The PDK used here is IHP SG13G2 with a modified .lib file: the timing, capacitance and power values were changed, while the .lef, .gds and wire RC files are unchanged. All results below are for the modified .lib, and differ from what the original PDK gives.

**config.mk**
```make
export PLATFORM = ihp-sg13g2
export DESIGN_NAME = ex_mem_stage_flat
export DESIGN_NICKNAME = d
export VERILOG_FILES = /design/src/rtl/ex_mem_if.sv /design/src/rtl/ex_mem_stage.sv /design/src/flat_wrapper.sv
export SDC_FILE = /design/constraint.sdc
export NUM_CORES = 1
export LEC_CHECK = 0
export BUFFER_PORTS_ARGS = -buffer_cell sg13g2_buf_2
export CAP_MARGIN = 20
export CORE_MARGIN = 25
export CORE_UTILIZATION = 55
export CTS_CLUSTER_SIZE = 5
export DETAILED_ROUTE_END_ITERATION = 16
export LIB_FILES = /design/modified/sg13g2_stdcell_typ_1p20V_25C.lib
export PLACE_DENSITY_LB_ADDON = 0.3
export SETUP_SLACK_MARGIN = 0.02
export SYNTH_ARGS = -nofsm -noshare
export SYNTH_HDL_FRONTEND = slang
export SYNTH_SLANG_ARGS = --single-unit
export TNS_END_PERCENT = 50
```
**constraint.sdc**
```tcl
create_clock -name clk -period 2.95 [get_ports clk]
set_input_delay 0.1475 -clock clk [delete_from_list [all_inputs] [get_ports clk]]
set_output_delay 0.1475 -clock clk [all_outputs]
set_load 0.01 [all_outputs]
```
**src/rtl/ex_mem_if.sv**
```systemverilog
// Bundle between the decode/issue side and the execute stage, including the
// registered EX->MEM fields consumed by mem_wb and the busy back-pressure.
interface ex_mem_if #(
    parameter int WIDTH = 32,
    parameter int PC_W  = 5,
    parameter int REG_W = 5
);
    logic               flush;
    logic               in_valid;
    logic [PC_W-1:0]    pc;
    logic [3:0]         alu_op;
    logic [WIDTH-1:0]   op_a;
    logic [WIDTH-1:0]   op_b;
    logic [WIDTH-1:0]   write_data;
    logic [2:0]         jump_type;
    logic               reg_wrenable;
    logic               mem_wrenable;
    logic [REG_W-1:0]   write_reg;
    logic               mem_to_reg;

    logic               busy;
    logic               out_valid;
    logic [PC_W-1:0]    out_pc;
    logic [WIDTH-1:0]   out_alu_res;
    logic [WIDTH-1:0]   out_write_data;
    logic [2:0]         out_jump_type;
    logic               out_reg_wrenable;
    logic               out_mem_wrenable;
    logic [REG_W-1:0]   out_write_reg;
    logic               out_mem_to_reg;

    modport master (
        output flush, in_valid, pc, alu_op, op_a, op_b, write_data, jump_type,
               reg_wrenable, mem_wrenable, write_reg, mem_to_reg,
        input  busy, out_valid, out_pc, out_alu_res, out_write_data, out_jump_type,
               out_reg_wrenable, out_mem_wrenable, out_write_reg, out_mem_to_reg
    );

    modport slave (
        input  flush, in_valid, pc, alu_op, op_a, op_b, write_data, jump_type,
               reg_wrenable, mem_wrenable, write_reg, mem_to_reg,
        output busy, out_valid, out_pc, out_alu_res, out_write_data, out_jump_type,
               out_reg_wrenable, out_mem_wrenable, out_write_reg, out_mem_to_reg
    );
endinterface

```
**src/rtl/ex_mem_stage.sv**
```systemverilog
// Execute stage plus EX->MEM pipeline register.
// state | meaning
// IDLE  | single-cycle ALU ops go straight to the output register
// MUL   | shift-add multiply in flight; output holds bubbles, busy=1
// A MUL result lands WIDTH+1 edges after acceptance: WIDTH accumulate edges,
// then one edge that moves the product into the output register.
module ex_mem_stage #(
    parameter int WIDTH = 32,
    parameter int PC_W  = 5,
    parameter int REG_W = 5
) (
    input  logic      clk,
    input  logic      rst_n,
    ex_mem_if.slave   bus
);
    localparam int CNT_W = $clog2(WIDTH) + 1;
    localparam logic [3:0] OP_MUL = 4'd10;

    typedef enum logic {IDLE = 1'b0, MUL = 1'b1} state_t;

    typedef struct packed {
        logic               valid;
        logic [PC_W-1:0]    pc;
        logic [WIDTH-1:0]   alu_res;
        logic [WIDTH-1:0]   write_data;
        logic [2:0]         jump_type;
        logic               reg_we;
        logic               mem_we;
        logic [REG_W-1:0]   write_reg;
        logic               mem_to_reg;
    } out_t;

    state_t             state;
    out_t               out_q;
    out_t               in_fields;
    out_t               mul_fields;
    logic [WIDTH-1:0]   alu_res;
    logic [WIDTH-1:0]   acc;
    logic [WIDTH-1:0]   mcand;
    logic [WIDTH-1:0]   mplier;
    logic [CNT_W-1:0]   count;
    logic [4:0]         shamt;

    assign shamt = bus.op_b[4:0];

    // Single-cycle ALU; MUL and undefined opcodes produce 0 here.
    always_comb begin
        alu_res = '0;
        case (bus.alu_op)
            4'd0:    alu_res = bus.op_a + bus.op_b;
            4'd1:    alu_res = bus.op_a - bus.op_b;
            4'd2:    alu_res = bus.op_a & bus.op_b;
            4'd3:    alu_res = bus.op_a | bus.op_b;
            4'd4:    alu_res = bus.op_a ^ bus.op_b;
            4'd5:    alu_res = bus.op_a << shamt;
            4'd6:    alu_res = bus.op_a >> shamt;
            4'd7:    alu_res = WIDTH'($signed(bus.op_a) >>> shamt);
            4'd8:    alu_res = {{(WIDTH-1){1'b0}}, $signed(bus.op_a) < $signed(bus.op_b)};
            4'd9:    alu_res = {{(WIDTH-1){1'b0}}, bus.op_a < bus.op_b};
            4'd11:   alu_res = bus.op_b;
            default: alu_res = '0;
        endcase
    end

    // Gather the issued instruction into the shape of the output register.
    always_comb begin
        in_fields            = '0;
        in_fields.valid      = 1'b1;
        in_fields.pc         = bus.pc;
        in_fields.alu_res    = alu_res;
        in_fields.write_data = bus.write_data;
        in_fields.jump_type  = bus.jump_type;
        in_fields.reg_we     = bus.reg_wrenable;
        in_fields.mem_we     = bus.mem_wrenable;
        in_fields.write_reg  = bus.write_reg;
        in_fields.mem_to_reg = bus.mem_to_reg;
    end

    // FSM, multiplier datapath and EX->MEM register; all-zero '0 is the bubble.
    always_ff @(posedge clk or negedge rst_n) begin
        if (!rst_n) begin
            state      <= IDLE;
            out_q      <= '0;
            mul_fields <= '0;
            acc        <= '0;
            mcand      <= '0;
            mplier     <= '0;
            count      <= '0;
        end else begin
            case (state)
                IDLE: begin
                    if (bus.flush) begin
                        out_q <= '0;
                    end else if (bus.in_valid && bus.alu_op == OP_MUL) begin
                        mul_fields <= in_fields;
                        mcand      <= bus.op_a;
                        mplier     <= bus.op_b;
                        acc        <= '0;
                        count      <= '0;
                        state      <= MUL;
                        out_q      <= '0;
                    end else if (bus.in_valid) begin
                        out_q <= in_fields;
                    end else begin
                        out_q <= '0;
                    end
                end
                MUL: begin
                    if (bus.flush) begin
                        state <= IDLE;
                        out_q <= '0;
                    end else if (count == CNT_W'(WIDTH)) begin
                        out_q         <= mul_fields;
                        out_q.alu_res <= acc;
                        state         <= IDLE;
                    end else begin
                        if (mplier[0]) begin
                            acc <= acc + mcand;
                        end
                        mcand  <= mcand << 1;
                        mplier <= mplier >> 1;
                        count  <= count + CNT_W'(1);
                        out_q  <= '0;
                    end
                end
                default: begin
                    state <= IDLE;
                    out_q <= '0;
                end
            endcase
        end
    end

    assign bus.busy             = (state == MUL);
    assign bus.out_valid        = out_q.valid;
    assign bus.out_pc           = out_q.pc;
    assign bus.out_alu_res      = out_q.alu_res;
    assign bus.out_write_data   = out_q.write_data;
    assign bus.out_jump_type    = out_q.jump_type;
    assign bus.out_reg_wrenable = out_q.reg_we;
    assign bus.out_mem_wrenable = out_q.mem_we;
    assign bus.out_write_reg    = out_q.write_reg;
    assign bus.out_mem_to_reg   = out_q.mem_to_reg;
endmodule

```
**src/flat_wrapper.sv**
```systemverilog
// flat-port wrapper written by rule: the top's interface ports become plain ports
module ex_mem_stage_flat 
#(
    parameter int WIDTH = 32,
    parameter int PC_W  = 5,
    parameter int REG_W = 5
)
  (clk, rst_n, bus_flush, bus_in_valid, bus_pc, bus_alu_op, bus_op_a, bus_op_b, bus_write_data, bus_jump_type, bus_reg_wrenable, bus_mem_wrenable, bus_write_reg, bus_mem_to_reg, bus_busy, bus_out_valid, bus_out_pc, bus_out_alu_res, bus_out_write_data, bus_out_jump_type, bus_out_reg_wrenable, bus_out_mem_wrenable, bus_out_write_reg, bus_out_mem_to_reg);
  ex_mem_if #(.WIDTH(WIDTH), .PC_W(PC_W), .REG_W(REG_W)) bus_i ();
  input  logic clk;
  input  logic rst_n;
  input wire logic [$bits(bus_i.flush)-1:0] bus_flush;
  input wire logic [$bits(bus_i.in_valid)-1:0] bus_in_valid;
  input wire logic [$bits(bus_i.pc)-1:0] bus_pc;
  input wire logic [$bits(bus_i.alu_op)-1:0] bus_alu_op;
  input wire logic [$bits(bus_i.op_a)-1:0] bus_op_a;
  input wire logic [$bits(bus_i.op_b)-1:0] bus_op_b;
  input wire logic [$bits(bus_i.write_data)-1:0] bus_write_data;
  input wire logic [$bits(bus_i.jump_type)-1:0] bus_jump_type;
  input wire logic [$bits(bus_i.reg_wrenable)-1:0] bus_reg_wrenable;
  input wire logic [$bits(bus_i.mem_wrenable)-1:0] bus_mem_wrenable;
  input wire logic [$bits(bus_i.write_reg)-1:0] bus_write_reg;
  input wire logic [$bits(bus_i.mem_to_reg)-1:0] bus_mem_to_reg;
  output wire logic [$bits(bus_i.busy)-1:0] bus_busy;
  output wire logic [$bits(bus_i.out_valid)-1:0] bus_out_valid;
  output wire logic [$bits(bus_i.out_pc)-1:0] bus_out_pc;
  output wire logic [$bits(bus_i.out_alu_res)-1:0] bus_out_alu_res;
  output wire logic [$bits(bus_i.out_write_data)-1:0] bus_out_write_data;
  output wire logic [$bits(bus_i.out_jump_type)-1:0] bus_out_jump_type;
  output wire logic [$bits(bus_i.out_reg_wrenable)-1:0] bus_out_reg_wrenable;
  output wire logic [$bits(bus_i.out_mem_wrenable)-1:0] bus_out_mem_wrenable;
  output wire logic [$bits(bus_i.out_write_reg)-1:0] bus_out_write_reg;
  output wire logic [$bits(bus_i.out_mem_to_reg)-1:0] bus_out_mem_to_reg;
  assign bus_i.flush = bus_flush;
  assign bus_i.in_valid = bus_in_valid;
  assign bus_i.pc = bus_pc;
  assign bus_i.alu_op = bus_alu_op;
  assign bus_i.op_a = bus_op_a;
  assign bus_i.op_b = bus_op_b;
  assign bus_i.write_data = bus_write_data;
  assign bus_i.jump_type = bus_jump_type;
  assign bus_i.reg_wrenable = bus_reg_wrenable;
  assign bus_i.mem_wrenable = bus_mem_wrenable;
  assign bus_i.write_reg = bus_write_reg;
  assign bus_i.mem_to_reg = bus_mem_to_reg;
  assign bus_busy = bus_i.busy;
  assign bus_out_valid = bus_i.out_valid;
  assign bus_out_pc = bus_i.out_pc;
  assign bus_out_alu_res = bus_i.out_alu_res;
  assign bus_out_write_data = bus_i.out_write_data;
  assign bus_out_jump_type = bus_i.out_jump_type;
  assign bus_out_reg_wrenable = bus_i.out_reg_wrenable;
  assign bus_out_mem_wrenable = bus_i.out_mem_wrenable;
  assign bus_out_write_reg = bus_i.out_write_reg;
  assign bus_out_mem_to_reg = bus_i.out_mem_to_reg;
  ex_mem_stage #(.WIDTH(WIDTH), .PC_W(PC_W), .REG_W(REG_W)) u_core (.clk(clk), .rst_n(rst_n), .bus(bus_i));
endmodule
```
**ihp-sg13g2_excerpts/config.mk**
```make
# From ihp-sg13g2/config.mk (excerpt)
# The design's config.mk overrides what is set with ?=.
export DONT_USE_CELLS += \
sg13g2_lgcp_1 \
sg13g2_sighold \
sg13g2_slgcp_1 \
sg13g2_dfrbp_2
export MIN_ROUTING_LAYER    ?= Metal2
export MAX_ROUTING_LAYER    ?= Metal5
```
**ihp-sg13g2_excerpts/tech.lef**
```lef
# From ihp-sg13g2/lef/sg13g2_tech.lef (excerpt)
LAYER Metal1
  TYPE ROUTING ;
  DIRECTION HORIZONTAL ;
  PITCH 0.42 ;
  WIDTH 0.16 ;
END Metal1
LAYER Metal2
  TYPE ROUTING ;
  DIRECTION VERTICAL ;
  PITCH 0.48 ;
  WIDTH 0.20 ;
END Metal2
LAYER Metal3
  TYPE ROUTING ;
  DIRECTION HORIZONTAL ;
  PITCH 0.42 ;
  WIDTH 0.20 ;
END Metal3
LAYER Metal4
  TYPE ROUTING ;
  DIRECTION VERTICAL ;
  PITCH 0.48 ;
  WIDTH 0.20 ;
END Metal4
LAYER Metal5
  TYPE ROUTING ;
  DIRECTION HORIZONTAL ;
  PITCH 0.42 ;
  WIDTH 0.20 ;
END Metal5
# From ihp-sg13g2/lef/sg13g2_stdcell.lef (excerpt)
SITE CoreSite
  CLASS CORE ;
  SIZE 0.48 BY 3.78 ;
END CoreSite
```
**ihp-sg13g2_excerpts/setRC.tcl**
```tcl
# From ihp-sg13g2/setRC.tcl (excerpt)
# kohm/um and pF/um, for estimates until the routed wires are extracted.
set_layer_rc -layer Metal2 -resistance 2.53519E-03 -capacitance 1.69121E-04
set_layer_rc -layer Metal3 -resistance 1.54329E-03 -capacitance 1.82832E-04
set_layer_rc -layer Metal4 -resistance 6.31424E-04 -capacitance 1.66454E-04
set_layer_rc -layer Metal5 -resistance 6.84051E-04 -capacitance 8.57431E-05
set_wire_rc -signal -resistance 2.07259E-03 -capacitance 1.73072E-04
set_wire_rc -clock -resistance 2.48603E-03 -capacitance 1.44812E-04
```
**ihp-sg13g2_excerpts/modified/cells.lib**
```liberty
/* modified .lib: these are not the original PDK's values */
/* An excerpt, not the whole library; the values are the modified ones that the flow read. Cells:
   for some kinds of gate, the type with the most total area after synthesis (run 1). It also covers
   part of the worst setup path after synthesis (run 1). Some of that path's arcs have their delay
   table, with only the index points near the path's slews and loads. Of an arc's conditions, only
   those that set its delay on the path are kept. The other tables are samples, cut to their first
   index points. Other cells, attributes and tables are omitted. */
/* /design/modified/sg13g2_stdcell_typ_1p20V_25C.lib (modified) */
library (sg13g2_stdcell_typ_1p20V_25C) {
  delay_model : table_lookup;
  capacitive_load_unit (1,pf);
  leakage_power_unit : "1pW";
  time_unit : "1ns";
  voltage_unit : "1V";
  nom_voltage : 1.2;
  power_lut_template (POWER_7x7ds1) {
    variable_1 : input_transition_time;
    variable_2 : total_output_net_capacitance;
  }
  lu_table_template (TIMING_DELAY_7x7ds1) {
    variable_1 : input_net_transition;
    variable_2 : total_output_net_capacitance;
  }
  power_lut_template (passive_POWER_7x1ds1) {
    variable_1 : input_transition_time;
  }
  cell (sg13g2_a21oi_1) {
    area : 9.072;
    cell_leakage_power : 299.93;
    pin (Y) {
      direction : "output";
      function : "!((A1*A2)+B1)";
    }
    pin (A1) {
      direction : "input";
      capacitance : 0.00352629;
    }
    pin (A2) {
      direction : "input";
      capacitance : 0.0035679;
    }
    pin (B1) {
      direction : "input";
      capacitance : 0.0033676;
    }
  }
  cell (sg13g2_a221oi_1) {
    area : 14.5152;
    pin (Y) {
      direction : "output";
      function : "!((A1*A2)+(B1*B2)+C1)";
      timing () {
        related_pin : "A1";
        timing_sense : negative_unate;
        timing_type : combinational;
        when : "(A2 * !B1 * !B2 * !C1)";
        cell_fall (TIMING_DELAY_7x7ds1) {
          index_1 ("0.0186, 0.0966");
          index_2 ("0.001, 0.0234");
          values ( \
            "0.0543899, 0.160485", \
            "0.0926765, 0.205134" \
          );
        }
      }
    }
    pin (A1) {
      direction : "input";
      capacitance : 0.00347086;
    }
    pin (A2) {
      direction : "input";
      capacitance : 0.00351289;
    }
    pin (B1) {
      direction : "input";
      capacitance : 0.0034217;
    }
    pin (B2) {
      direction : "input";
      capacitance : 0.00353409;
    }
    pin (C1) {
      direction : "input";
      capacitance : 0.0033414;
    }
  }
  cell (sg13g2_and2_1) {
    area : 9.072;
    cell_leakage_power : 209.167;
    pin (X) {
      direction : "output";
      function : "(A*B)";
      timing () {
        related_pin : "B";
        timing_sense : positive_unate;
        timing_type : combinational;
        cell_fall (TIMING_DELAY_7x7ds1) {
          index_1 ("0.0186, 0.0966, 0.174");
          index_2 ("0.001, 0.0234");
          values ( \
            "0.0749627, 0.143917", \
            "0.118786, 0.189121", \
            "0.147452, 0.21943" \
          );
        }
      }
    }
    pin (A) {
      direction : "input";
      capacitance : 0.00373756;
    }
    pin (B) {
      direction : "input";
      capacitance : 0.0037281;
    }
  }
  cell (sg13g2_buf_1) {
    area : 7.2576;
    cell_leakage_power : 217.324;
    pin (X) {
      direction : "output";
      function : "A";
    }
    pin (A) {
      direction : "input";
      capacitance : 0.00239919;
    }
  }
  cell (sg13g2_buf_2) {
    area : 9.072;
    pin (X) {
      direction : "output";
      function : "A";
      timing () {
        related_pin : "A";
        timing_sense : positive_unate;
        timing_type : combinational;
        cell_rise (TIMING_DELAY_7x7ds1) {
          index_1 ("0.0966, 0.174, 0.3294");
          index_2 ("0.001, 0.0468, 0.078");
          values ( \
            "0.0766769, 0.135073, 0.170921", \
            "0.0965411, 0.156152, 0.192055", \
            "0.125289, 0.188368, 0.223686" \
          );
        }
      }
    }
    pin (A) {
      direction : "input";
      capacitance : 0.00277642;
    }
  }
  cell (sg13g2_dfrbpq_1) {
    area : 48.9888;
    cell_leakage_power : 898.508;
    pin (Q) {
      direction : "output";
      function : "IQ";
      timing () {
        related_pin : "CLK";
        timing_sense : non_unate;
        timing_type : rising_edge;
        cell_rise (TIMING_DELAY_7x7ds1) {
          index_1 ("0.0186, 0.0966");
          index_2 ("0.001, 0.0234");
          values ( \
            "0.106292, 0.150658", \
            "0.13184, 0.176597" \
          );
        }
      }
    }
    pin (CLK) {
      direction : "input";
      capacitance : 0.00396064;
      internal_power () {
        rise_power (passive_POWER_7x1ds1) {
          index_1 ("0.0186, 0.0966");
          values ( \
            "0.0160179, 0.0154577" \
          );
        }
      }
    }
    pin (D) {
      direction : "input";
      capacitance : 0.00203006;
    }
    pin (RESET_B) {
      direction : "input";
      capacitance : 0.00727392;
    }
    ff (IQ,IQN) {
      clear : "RESET_B'";
      clocked_on : "CLK";
      next_state : "D";
    }
  }
  cell (sg13g2_inv_1) {
    area : 5.4432;
    cell_leakage_power : 95.1348;
    pin (Y) {
      direction : "output";
      function : "!(A)";
      timing () {
        related_pin : "A";
        timing_sense : negative_unate;
        timing_type : combinational;
        cell_rise (TIMING_DELAY_7x7ds1) {
          index_1 ("0.0186, 0.0966");
          index_2 ("0.001, 0.0234");
          values ( \
            "0.0166574, 0.0687665", \
            "0.0322651, 0.103177" \
          );
        }
      }
    }
    pin (A) {
      direction : "input";
      capacitance : 0.00401443;
    }
  }
  cell (sg13g2_mux2_1) {
    area : 18.144;
    cell_leakage_power : 364.582;
    pin (X) {
      direction : "output";
      function : "(!S*A0)+(S*A1)";
      timing () {
        related_pin : "S";
        timing_sense : negative_unate;
        timing_type : combinational;
        when : "(A0 * !A1)";
        cell_fall (TIMING_DELAY_7x7ds1) {
          index_1 ("0.0186, 0.0966, 0.174");
          index_2 ("0.001, 0.0234");
          values ( \
            "0.138607, 0.204684", \
            "0.171992, 0.237997", \
            "0.193266, 0.259153" \
          );
        }
      }
      internal_power () {
        related_pin : "S";
        rise_power (POWER_7x7ds1) {
          index_1 ("0.0186, 0.0966, 0.174");
          index_2 ("0.001, 0.0234");
          values ( \
            "0.00880447, 0.00917365", \
            "0.00871587, 0.00906633", \
            "0.0086856, 0.00896739" \
          );
        }
      }
    }
    pin (A0) {
      direction : "input";
      capacitance : 0.00361472;
    }
    pin (A1) {
      direction : "input";
      capacitance : 0.00374999;
    }
    pin (S) {
      direction : "input";
      capacitance : 0.0065654;
    }
  }
  cell (sg13g2_nand2_1) {
    area : 7.2576;
    cell_leakage_power : 134.055;
    pin (Y) {
      direction : "output";
      function : "!(A*B)";
      timing () {
        related_pin : "A";
        timing_sense : negative_unate;
        timing_type : combinational;
        cell_fall (TIMING_DELAY_7x7ds1) {
          index_1 ("0.0186, 0.0966, 0.174, 0.3294");
          index_2 ("0.001, 0.0234");
          values ( \
            "0.0370836, 0.152695", \
            "0.0651054, 0.203687", \
            "0.0809004, 0.247474", \
            "0.102501, 0.316301" \
          );
        }
      }
    }
    pin (A) {
      direction : "input";
      capacitance : 0.00346312;
    }
    pin (B) {
      direction : "input";
      capacitance : 0.00357374;
    }
  }
  cell (sg13g2_nor2_1) {
    area : 7.2576;
    cell_leakage_power : 145.116;
    pin (Y) {
      direction : "output";
      function : "!(A+B)";
    }
    pin (A) {
      direction : "input";
      capacitance : 0.00322312;
    }
    pin (B) {
      direction : "input";
      capacitance : 0.0030942;
    }
  }
  cell (sg13g2_nor3_1) {
    area : 9.072;
    pin (Y) {
      direction : "output";
      function : "!(A+B+C)";
      timing () {
        related_pin : "B";
        timing_sense : negative_unate;
        timing_type : combinational;
        cell_fall (TIMING_DELAY_7x7ds1) {
          index_1 ("0.0966, 0.174, 0.3294, 0.6408");
          index_2 ("0.001, 0.0234");
          values ( \
            "0.0566409, 0.125883", \
            "0.0728137, 0.161879", \
            "0.0943244, 0.216096", \
            "0.122441, 0.295066" \
          );
        }
      }
    }
    pin (A) {
      direction : "input";
      capacitance : 0.00319164;
    }
    pin (B) {
      direction : "input";
      capacitance : 0.0032036;
    }
    pin (C) {
      direction : "input";
      capacitance : 0.00307269;
    }
  }
  cell (sg13g2_o21ai_1) {
    area : 9.072;
    cell_leakage_power : 162.099;
    pin (Y) {
      direction : "output";
      function : "!((A1+A2)*B1)";
      timing () {
        related_pin : "A1";
        timing_sense : negative_unate;
        timing_type : combinational;
        cell_rise (TIMING_DELAY_7x7ds1) {
          index_1 ("0.0186, 0.0966, 0.174");
          index_2 ("0.001, 0.0234");
          values ( \
            "0.0782046, 0.261644", \
            "0.111558, 0.299557", \
            "0.133244, 0.332005" \
          );
        }
      }
      internal_power () {
        related_pin : "B1";
        rise_power (POWER_7x7ds1) {
          index_1 ("0.0186, 0.0966, 0.174");
          index_2 ("0.001, 0.0234");
          values ( \
            "0.00162257, 0.00211461", \
            "0.00147563, 0.00188848", \
            "0.00161769, 0.00174989" \
          );
        }
      }
    }
    pin (A1) {
      direction : "input";
      capacitance : 0.00364127;
    }
    pin (A2) {
      direction : "input";
      capacitance : 0.00360785;
    }
    pin (B1) {
      direction : "input";
      capacitance : 0.0034664;
    }
  }
  cell (sg13g2_or2_1) {
    area : 9.072;
    cell_leakage_power : 248.173;
    pin (X) {
      direction : "output";
      function : "(A+B)";
      timing () {
        related_pin : "A";
        timing_sense : positive_unate;
        timing_type : combinational;
        cell_rise (TIMING_DELAY_7x7ds1) {
          index_1 ("0.0186, 0.0966, 0.174");
          index_2 ("0.001, 0.0234");
          values ( \
            "0.0546757, 0.118671", \
            "0.0907245, 0.155227", \
            "0.113972, 0.179318" \
          );
        }
      }
    }
    pin (A) {
      direction : "input";
      capacitance : 0.00251812;
    }
    pin (B) {
      direction : "input";
      capacitance : 0.00234306;
    }
  }
  cell (sg13g2_xnor2_1) {
    area : 14.5152;
    cell_leakage_power : 465.493;
    pin (Y) {
      direction : "output";
      function : "!(A^B)";
    }
    pin (A) {
      direction : "input";
      capacitance : 0.00798294;
    }
    pin (B) {
      direction : "input";
      capacitance : 0.0072254;
    }
  }
  cell (sg13g2_xor2_1) {
    area : 14.5152;
    pin (X) {
      direction : "output";
      function : "(A^B)";
      timing () {
        related_pin : "A";
        timing_sense : positive_unate;
        timing_type : combinational;
        when : "!B";
        cell_rise (TIMING_DELAY_7x7ds1) {
          index_1 ("0.0186, 0.0966");
          index_2 ("0.001, 0.0234, 0.039");
          values ( \
            "0.068962, 0.197414, 0.284247", \
            "0.104354, 0.232156, 0.319204" \
          );
        }
      }
    }
    pin (A) {
      direction : "input";
      capacitance : 0.00815828;
    }
    pin (B) {
      direction : "input";
      capacitance : 0.00729257;
    }
  }
}
```
Results with the modified .lib:
# Cells and area after synthesis (run 1), for the excerpt's cell types
# synth_cell_usage
cell	n	total_area_um2
dfrbpq_1	233	11414.4
mux2_1	157	2848.6
o21ai_1	290	2630.9
nor2_1	296	2148.2
buf_1	256	1857.9
nand2_1	233	1691.0
nor3_1	179	1623.9
a21oi_1	178	1614.8
a221oi_1	89	1291.9
xnor2_1	75	1088.6
inv_1	139	756.6
xor2_1	41	595.1
and2_1	54	489.9
buf_2	40	362.9
or2_1	26	235.9
types not in the excerpt (27)	418	5015.0
all cells	2704	35665.6

# Cell delays on the worst setup path before layout (run 1)
# Ideal clock, no wire load.
# synth_launch
kind	input port to flip-flop
port_arrival_ns	0.1475
# synth_path_arcs
cell	pins	edges	in_slew_ns	fanout	output_load_pF	cell_delay_ns	t_out_ns
buf_4	A->X	rise->rise	0.0000	5	0.0217	0.0637	0.2112
xor2_1	A->X	rise->rise	0.0312	5	0.0264	0.2198	0.4310
nor3_1	B->Y	rise->fall	0.2336	1	0.0036	0.0931	0.5241
and2_1	B->X	fall->fall	0.0633	2	0.0069	0.1185	0.6426
a221oi_1	B2->Y	fall->rise	0.0409	3	0.0130	0.2364	0.8790
o21ai_1	A1->Y	rise->fall	0.2438	1	0.0035	0.1330	1.0120
a221oi_1	A2->Y	fall->rise	0.0784	1	0.0028	0.1676	1.1796
buf_2	A->X	rise->rise	0.1140	5	0.0218	0.1077	1.2874
a221oi_1	A1->Y	rise->fall	0.0477	3	0.0100	0.1123	1.3997
o21ai_1	A1->Y	fall->rise	0.1257	1	0.0072	0.1730	1.5727
a21oi_2	A2->Y	rise->fall	0.1343	2	0.0151	0.1191	1.6918
a21oi_2	A2->Y	fall->rise	0.0832	3	0.0173	0.1309	1.8226
mux2_1	S->X	rise->fall	0.1070	1	0.0035	0.1824	2.0050
o21ai_1	A1->Y	fall->rise	0.0377	1	0.0035	0.1071	2.1121
nand2_1	A->Y	rise->fall	0.0968	1	0.0020	0.0716	2.1837
# synth_capture
t_arrival_ns	2.1837
required_time_ns	2.8629
path_slack_ns	0.6792

Results with the modified .lib:
==> flow_summary.yaml, run 1 <==
sta:
  relSlewSlack: 0.7673
  setup_viol: 0
  drv_fanout: 0
  fin_setup_tns_ns: 0
  clock_skew_ns: 0.009868
  finalCritPeriodShare: 0.8948
  timing.final.crit_period_ns: 2.640
  finalHoldViolations: 0
  holdWs_ns: 0.06754
  rsz0062_at_grt: "no"
  slew_viol_final: 0
  setup_slack_ns: 0.3105
  max_freq_mhz: 378.9
  tightest_slew_ns: 0.5835
yosys:
  synth_top_area_cell: "dfrbpq_1"
  postSynthAreaPerCell_um2: 13.19
  yosysSeqAreaShare: 0.3200
  yosys-top-cells-count: "nor2_1, o21ai_1, buf_1, dfrbpq_1, nand2_1"
  synth_cells: 2704
  netlist.area_leader.share: 0.3200
  synthDistinctLibCells: 42
  yosys_most_used_dff: "dfrbpq_1"
  ys_ff_latch: 233
  synth_area_mm2: 0.03567
  yosys_warnings: 1
  syn_nets: 2824
  yosys-top-cells-area: "dfrbpq_1, mux2_1, o21ai_1, nor2_1, buf_1"
  synth_most_common_cell: "nor2_1"
power_and_ir_drop:
  p_sw_uw: 3206
  pwr-share-seq: 0.510
  power.density_mw_per_mm2: 386.5
  comb_power_share: 0.173
  swShare: 0.2118
  p_int_uw: 11930
  clkPwrFrac: 0.317
  power_leakage_uw: 4.368
  ir_drop_v: 0.009857
final_layout:
  areaGrowthSynthToFinish_pct: 9.792
  n_antenna_cell: 0
  seqCellArea_mm2: 0.01141
  fillCellCount: 3395
  layout-drive-gt1-share: 0.09871
  regMostFlops: "u_core.mul_fields"
  largest_reg_flops: 49
  multiInputGateArea_mm2: 0.02049
  nets: 3058
global_route:
  grtUsagemetal4: 0.01295
  use_metal3: 0.2062
  top_usage_layer: "Metal2"
  grt-ovfl-total: 0
  metal2_usage: 0.3140
  grt_max_degree: 9
  grt_pass1_vias: 19720
  grt_pass1_wl_um: 142900
  antenna_found_initial: 0
  grtUsageTotal: 0.1304
worst_setup_path:
  slowest_stage: "nand4_1"
  crit_chain: "nand3_1 -> nand4_1 -> a221oi_1 -> and4_1 -> nand3b_1 -> buf_4 -> buf_1 -> a221oi_1 -> nand3_1 -> nand3_1 -> a21oi_1 -> o21ai_1 -> xnor2_1 -> o21ai_1 -> nor2b_1"
  rr_worst_depth: 15
  criticalPathCategory: "register to register"
  r2r_end: "u_core.acc[28]"
  crit_path_max_incr_delay_ns: 0.26
  crit_top_cell: "nand3_1"
  arrival_ns: 2.80
  crit_buf_inv: 2
  critPathTopFamily: "simple AND/OR/NAND/NOR gates"
  worstPathMaxFanout: 5
  cp-start-kind: "register"
  rrSetupSlack_ns: 0.31
  critical_path_required_ns: 3.11
  setup.worst_path.end_class: "register"
  r2r-start: "u_core.acc[16]"
routing:
  drtPass1Iterations: 5
  ant_nets: 0
  route.vias.total: 20860
  wl_per_cell_um: 32.69
  wl_um: 96060
  drt-initial-drc-count: 1993
  remaining_drc_errors: 0
  viasPerCell: 7.101
clocking:
  clkSinkCount: 233
  cts_made_buffers: 56
  clk_latency_ns: 0.26
  clkTransAtPathRegs_ns: 0.02
  post_cts_resized: 0
  cts_root_buf: "buf_8"
  htree_levels: 3
  cts_tree: "built"
  cts_buffer_depth: 3
placement:
  dp_hpwl_um: 79110
  numPortBuffers: 201
  dpl_worst_slack_ns: 0.1651
  gp_congestion: 0.5971
floorplan:
  initial_utilization: 0.5631
  die_w_um: 304.7
  design.die.area_mm2: 0.09282
  taps: 0
  rows: 66
  die_h_um: 304.7
  core_mm2: 0.06335
  ios: 202
worst_hold_path:
  holdPathStages: 2
  holdPathEnd: "u_core.mul_fields[77]"
  hp-start: "bus_pc[2]"
  hp-class: "primary input to register"
status:
  status: "complete, no violations"
run:
  drv_cap: 0
-- power by group through the flow --
stage / clock, µW / combinational (µW) / sequential (µW)
2_1_floorplan: 0 / 2350 / 7470
6_report: 4810 / 2620 / 7710
3_5_place_dp: 0 / 2500 / 7740
4_1_cts: 4810 / 2520 / 7710
5_1_grt: 4940 / 2830 / 7760
3_3_place_gp: 0 / 2430 / 7720
-- stage by stage --
| stage | cells | util | power (µW) | instance area, µm² |
|---|---|---|---|---|
| after global placement | 2869 | 0.5789 | 10150 | 36670 |
| final | 2938 | 0.6182 | 15140 | 39160 |
| after detailed placement | 2869 | 0.5789 | 10240 | 36670 |
| after CTS | 2927 | 0.6168 | 15030 | 39070 |
| after global routing | 2938 | 0.6182 | 15540 | 39160 |
| after floorplan | 2704 | - | 9816 | 35670 |
-- area by class of cell --
cell class | instances | area share
timing repair buffer | 512 | 0.1047
clock inverter | 1 | 0.0001853
sequential | 233 | 0.2915
multi-input combinational | 1995 | 0.5231
clock buffer | 57 | 0.06102
inverter | 140 | 0.01951
-- worst max-delay path by stage --
stage / cells past startpoint / startpoint / slack, ns / to
floorplan: 15 / bus_op_b[4] / 0.68 / u_core.bus.out_alu_res[31]
global placement: 15 / bus_op_b[0] / 0.24 / u_core.bus.out_alu_res[31]
detailed placement: 13 / u_core.mcand[10] / 0.17 / u_core.acc[30]
CTS: 13 / u_core.mcand[10] / 0.16 / u_core.acc[30]
global route: 15 / u_core.mcand[10] / 0.12 / u_core.acc[30]
finish: 15 / u_core.acc[16] / 0.31 / u_core.acc[28]
-- kinds of logic (layout without fill, tap and decap cells) --
group           count (synthesis)  after routing  synth area share
xor+xnor                      116            116           0.04721
flops                         233            233            0.3200
mux                           162            162           0.08521
compound gates                704            704            0.2028
buf+inv                       476            710            0.1057
simple gates                 1013           1013            0.2390
-- timing repair --
| action | in CTS | in global routing |
|---|---|---|
| setup endpoints to repair | 0 | 4 |
| hold buffers | 0 | 0 |
| setup buffers | 0 | 11 |
-- cells in the final DEF (no fill, tap or decap), types with 4 or more instances in the layout --
cell      netlist  layout
a21o_1         45      45
a21oi_1       178     178
a21oi_2         4       4
a221oi_1       89      89
a22oi_1        97      97
and2_1         54      54
and3_1         10      10
buf_1         256     303
buf_16          1      48
buf_2          40     208
buf_8          19       9
dfrbpq_1      233     233
inv_1         139     139
mux2_1        157     157
mux4_1          5       5
nand2_1       233     233
nand2b_1       37      37
nand3_1        58      58
nand3b_1       11      11
nand4_1        13      13
nor2_1        296     296
nor2b_1        48      48
nor3_1        179     179
nor3_2          4       4
nor4_1         13      13
o21ai_1       290     290
or2_1          26      26
or3_1          12      12
xnor2_1        75      75
xor2_1         41      41
-- routing by layer --
layer   vias up  wire, µm
Metal1     9935         -
Metal4       30      8714
Metal2     9689     44480
Metal5        -       207
Metal3     1209     42660
Power figures use the tool's default switching activity.
==> inputs of run 2 (changes only) <==
CELL_PAD_IN_SITES_DETAIL_PLACEMENT = 1   (was unset)
CELL_PAD_IN_SITES_GLOBAL_PLACEMENT = 1   (was unset)
CORE_UTILIZATION = 48   (was 55)
SLEW_MARGIN = 20   (was unset)
Results with the modified .lib:
==> run 2 against run 1 <==
Sequential power barely moved. Via count rose by 0.68%. Critical path type unchanged. Critical path depth rose by 2. Fmax fell by 3.1%. Clock power rose by 0.8%. Worst setup slack got worse by 0.084 ns. Count of clock-buffer cells in the layout did not move. Global-route usage barely moved.
==> flow_summary.yaml, run 2 (synthesized netlist as in run 1, its figures left out) <==
clocking:
  cts_buffer_depth: 3
  cts_made_buffers: 56
  clkTransAtPathRegs_ns: 0.02
  clk_latency_ns: 0.27
  htree_levels: 3
  cts_tree: "built"
  clkSinkCount: 233
  cts_root_buf: "buf_8"
worst_hold_path:
  hp-start: "bus_write_data[1]"
  hp-class: "primary input to register"
placement:
  gp_congestion: 0.5551
  dpl_worst_slack_ns: -0.01842
  place_area_mm2: 0.03679
  dp_hpwl_um: 87440
  numPortBuffers: 201
worst_setup_path:
  criticalPathCategory: "register to register"
  r2r-start: "u_core.acc[17]"
  arrival_ns: 2.88
  worstPathMaxFanout: 5
  critPathTopFamily: "simple AND/OR/NAND/NOR gates"
  crit_path_max_incr_delay_ns: 0.26
  slowest_stage: "nand4_1"
  startpoint: "u_core.acc[17]"
  critical_path_required_ns: 3.11
  setup.worst_path.end_class: "register"
  cp-start-kind: "register"
  crit_buf_inv: 4
  crit_chain: "buf_1 -> nand2_1 -> nand4_1 -> a221oi_1 -> and4_1 -> nand3b_1 -> buf_2 -> a221oi_1 -> nand3_1 -> nand3_1 -> o21ai_1 -> buf_2 -> nand3b_1 -> buf_1 -> xor2_1 -> a21oi_1 -> o21ai_1"
sta:
  timing.final.crit_period_ns: 2.724
  max_freq_mhz: 367.1
  setup_slack_ns: 0.2260
  clock_skew_ns: 0.01454
  slew_viol_final: 0
  relSlewSlack: 0.7716
  finalCritPeriodShare: 0.9234
  rsz0062_at_grt: "yes"
  drv_fanout: 0
  setup_viol: 0
  tightest_slew_ns: 0.5727
  finalHoldViolations: 0
final_layout:
  largest_reg_flops: 49
  layout-drive-gt1-share: 0.09861
  multiInputGateArea_mm2: 0.02049
  fillCellCount: 5306
  n_antenna_cell: 0
  seqCellArea_mm2: 0.01141
  areaGrowthSynthToFinish_pct: 10.05
  fin_area_mm2: 0.03925
  final_cell_mix: "buf_1, nor2_1, o21ai_1"
  layout_commonest_cell: "buf_1"
  regMostFlops: "u_core.mul_fields"
  nets: 3071
routing:
  wl_um: 106900
  drtPass1Iterations: 5
  wl_per_cell_um: 36.23
  drt-initial-drc-count: 1679
  viasPerCell: 7.118
  ant_nets: 0
  remaining_drc_errors: 0
  route.vias.total: 21010
power_and_ir_drop:
  power.density_mw_per_mm2: 389.0
  power_leakage_uw: 5.119
  ir_drop_v: 0.01001
global_route:
  grtUsageTotal: 0.1308
  grt-ovfl-total: 0
  antenna_found_initial: 0
  grt_pass1_wl_um: 157800
  grt_max_degree: 9
  grt_pass1_vias: 20880
floorplan:
  taps: 0
  die_h_um: 322.6
  die_w_um: 322.6
  initial_utilization: 0.4883
  design.die.area_mm2: 0.1041
  ios: 202
  rows: 71
  core_mm2: 0.07304
status:
  status: "complete, no violations"
run:
  drv_cap: 0
==> run 2: cell types whose count changed in the layout (fill, tap and decap cells not counted) <==
| cell | delta |
|---|---|
| buf_4 | -1 |
| buf_1 | +12 |
| buf_2 | +2 |
==> run 2: where the power goes <==
part,internal (µW),switching [µW],total (µW)
registers,7300,429,7730
clock network,3530,1320,4850
logic,1090,1590,2680
total,11900,3330,15300
==> run 2: repair_timing <==
item                       4_1_cts  5_1_grt
pin swaps                        0        3
hold buffers                     0        0
gates resized for setup          0        0
setup buffers                    4        4
setup endpoints to repair        2        4
==> run 2: final timing paths <==
check / endpoint / slack, ns / depth (start not counted)
min in group asynchronous: u_core.mplier[13] / 0.23 / 2
hold / removal: u_core.mul_fields[12] / 0.07 / 2
hold reg to reg: u_core.bus.out_write_data[3] / 0.23 / 2
max in group asynchronous: u_core.bus.out_mem_wrenable / 1.89 / 5
setup / recovery: u_core.acc[29] / 0.23 / 17
setup reg to reg: u_core.acc[29] / 0.23 / 17
==> run 2: stage by stage <==
stage	hold slack, ns	total power [µW]	std cells	setup TNS (ns)	utilization
floorplan	0.2135	9816	2704	0	-
global placement	0.2300	10180	2885	0	0.5037
detailed placement	0.2355	10310	2885	-0.01842	0.5037
CTS	0.03121	15190	2947	0	0.5370
global route	0.02266	15680	2951	0	0.5374
finish	0.06556	15270	2951	0	0.5374
==> run 2: final cells by class <==
type / count / area share
multi-input cells: 1995 / 0.5219
flip-flops and latches: 233 / 0.2908
repair buffers: 525 / 0.1068
clock buffers: 57 / 0.06088
inverters: 140 / 0.01946
clock inverters: 1 / 0.0001849
==> run 2: metal layers <==
metal,part of all wire,GRT usage,wire length [µm],vias up
Metal1,-,-,-,9953
Metal2,0.51,0.3317,54450,10150
Metal3,0.43,0.1996,45800,901
Metal4,0.062,0.005582,6577,4
Metal5,0.00076,0,81,-
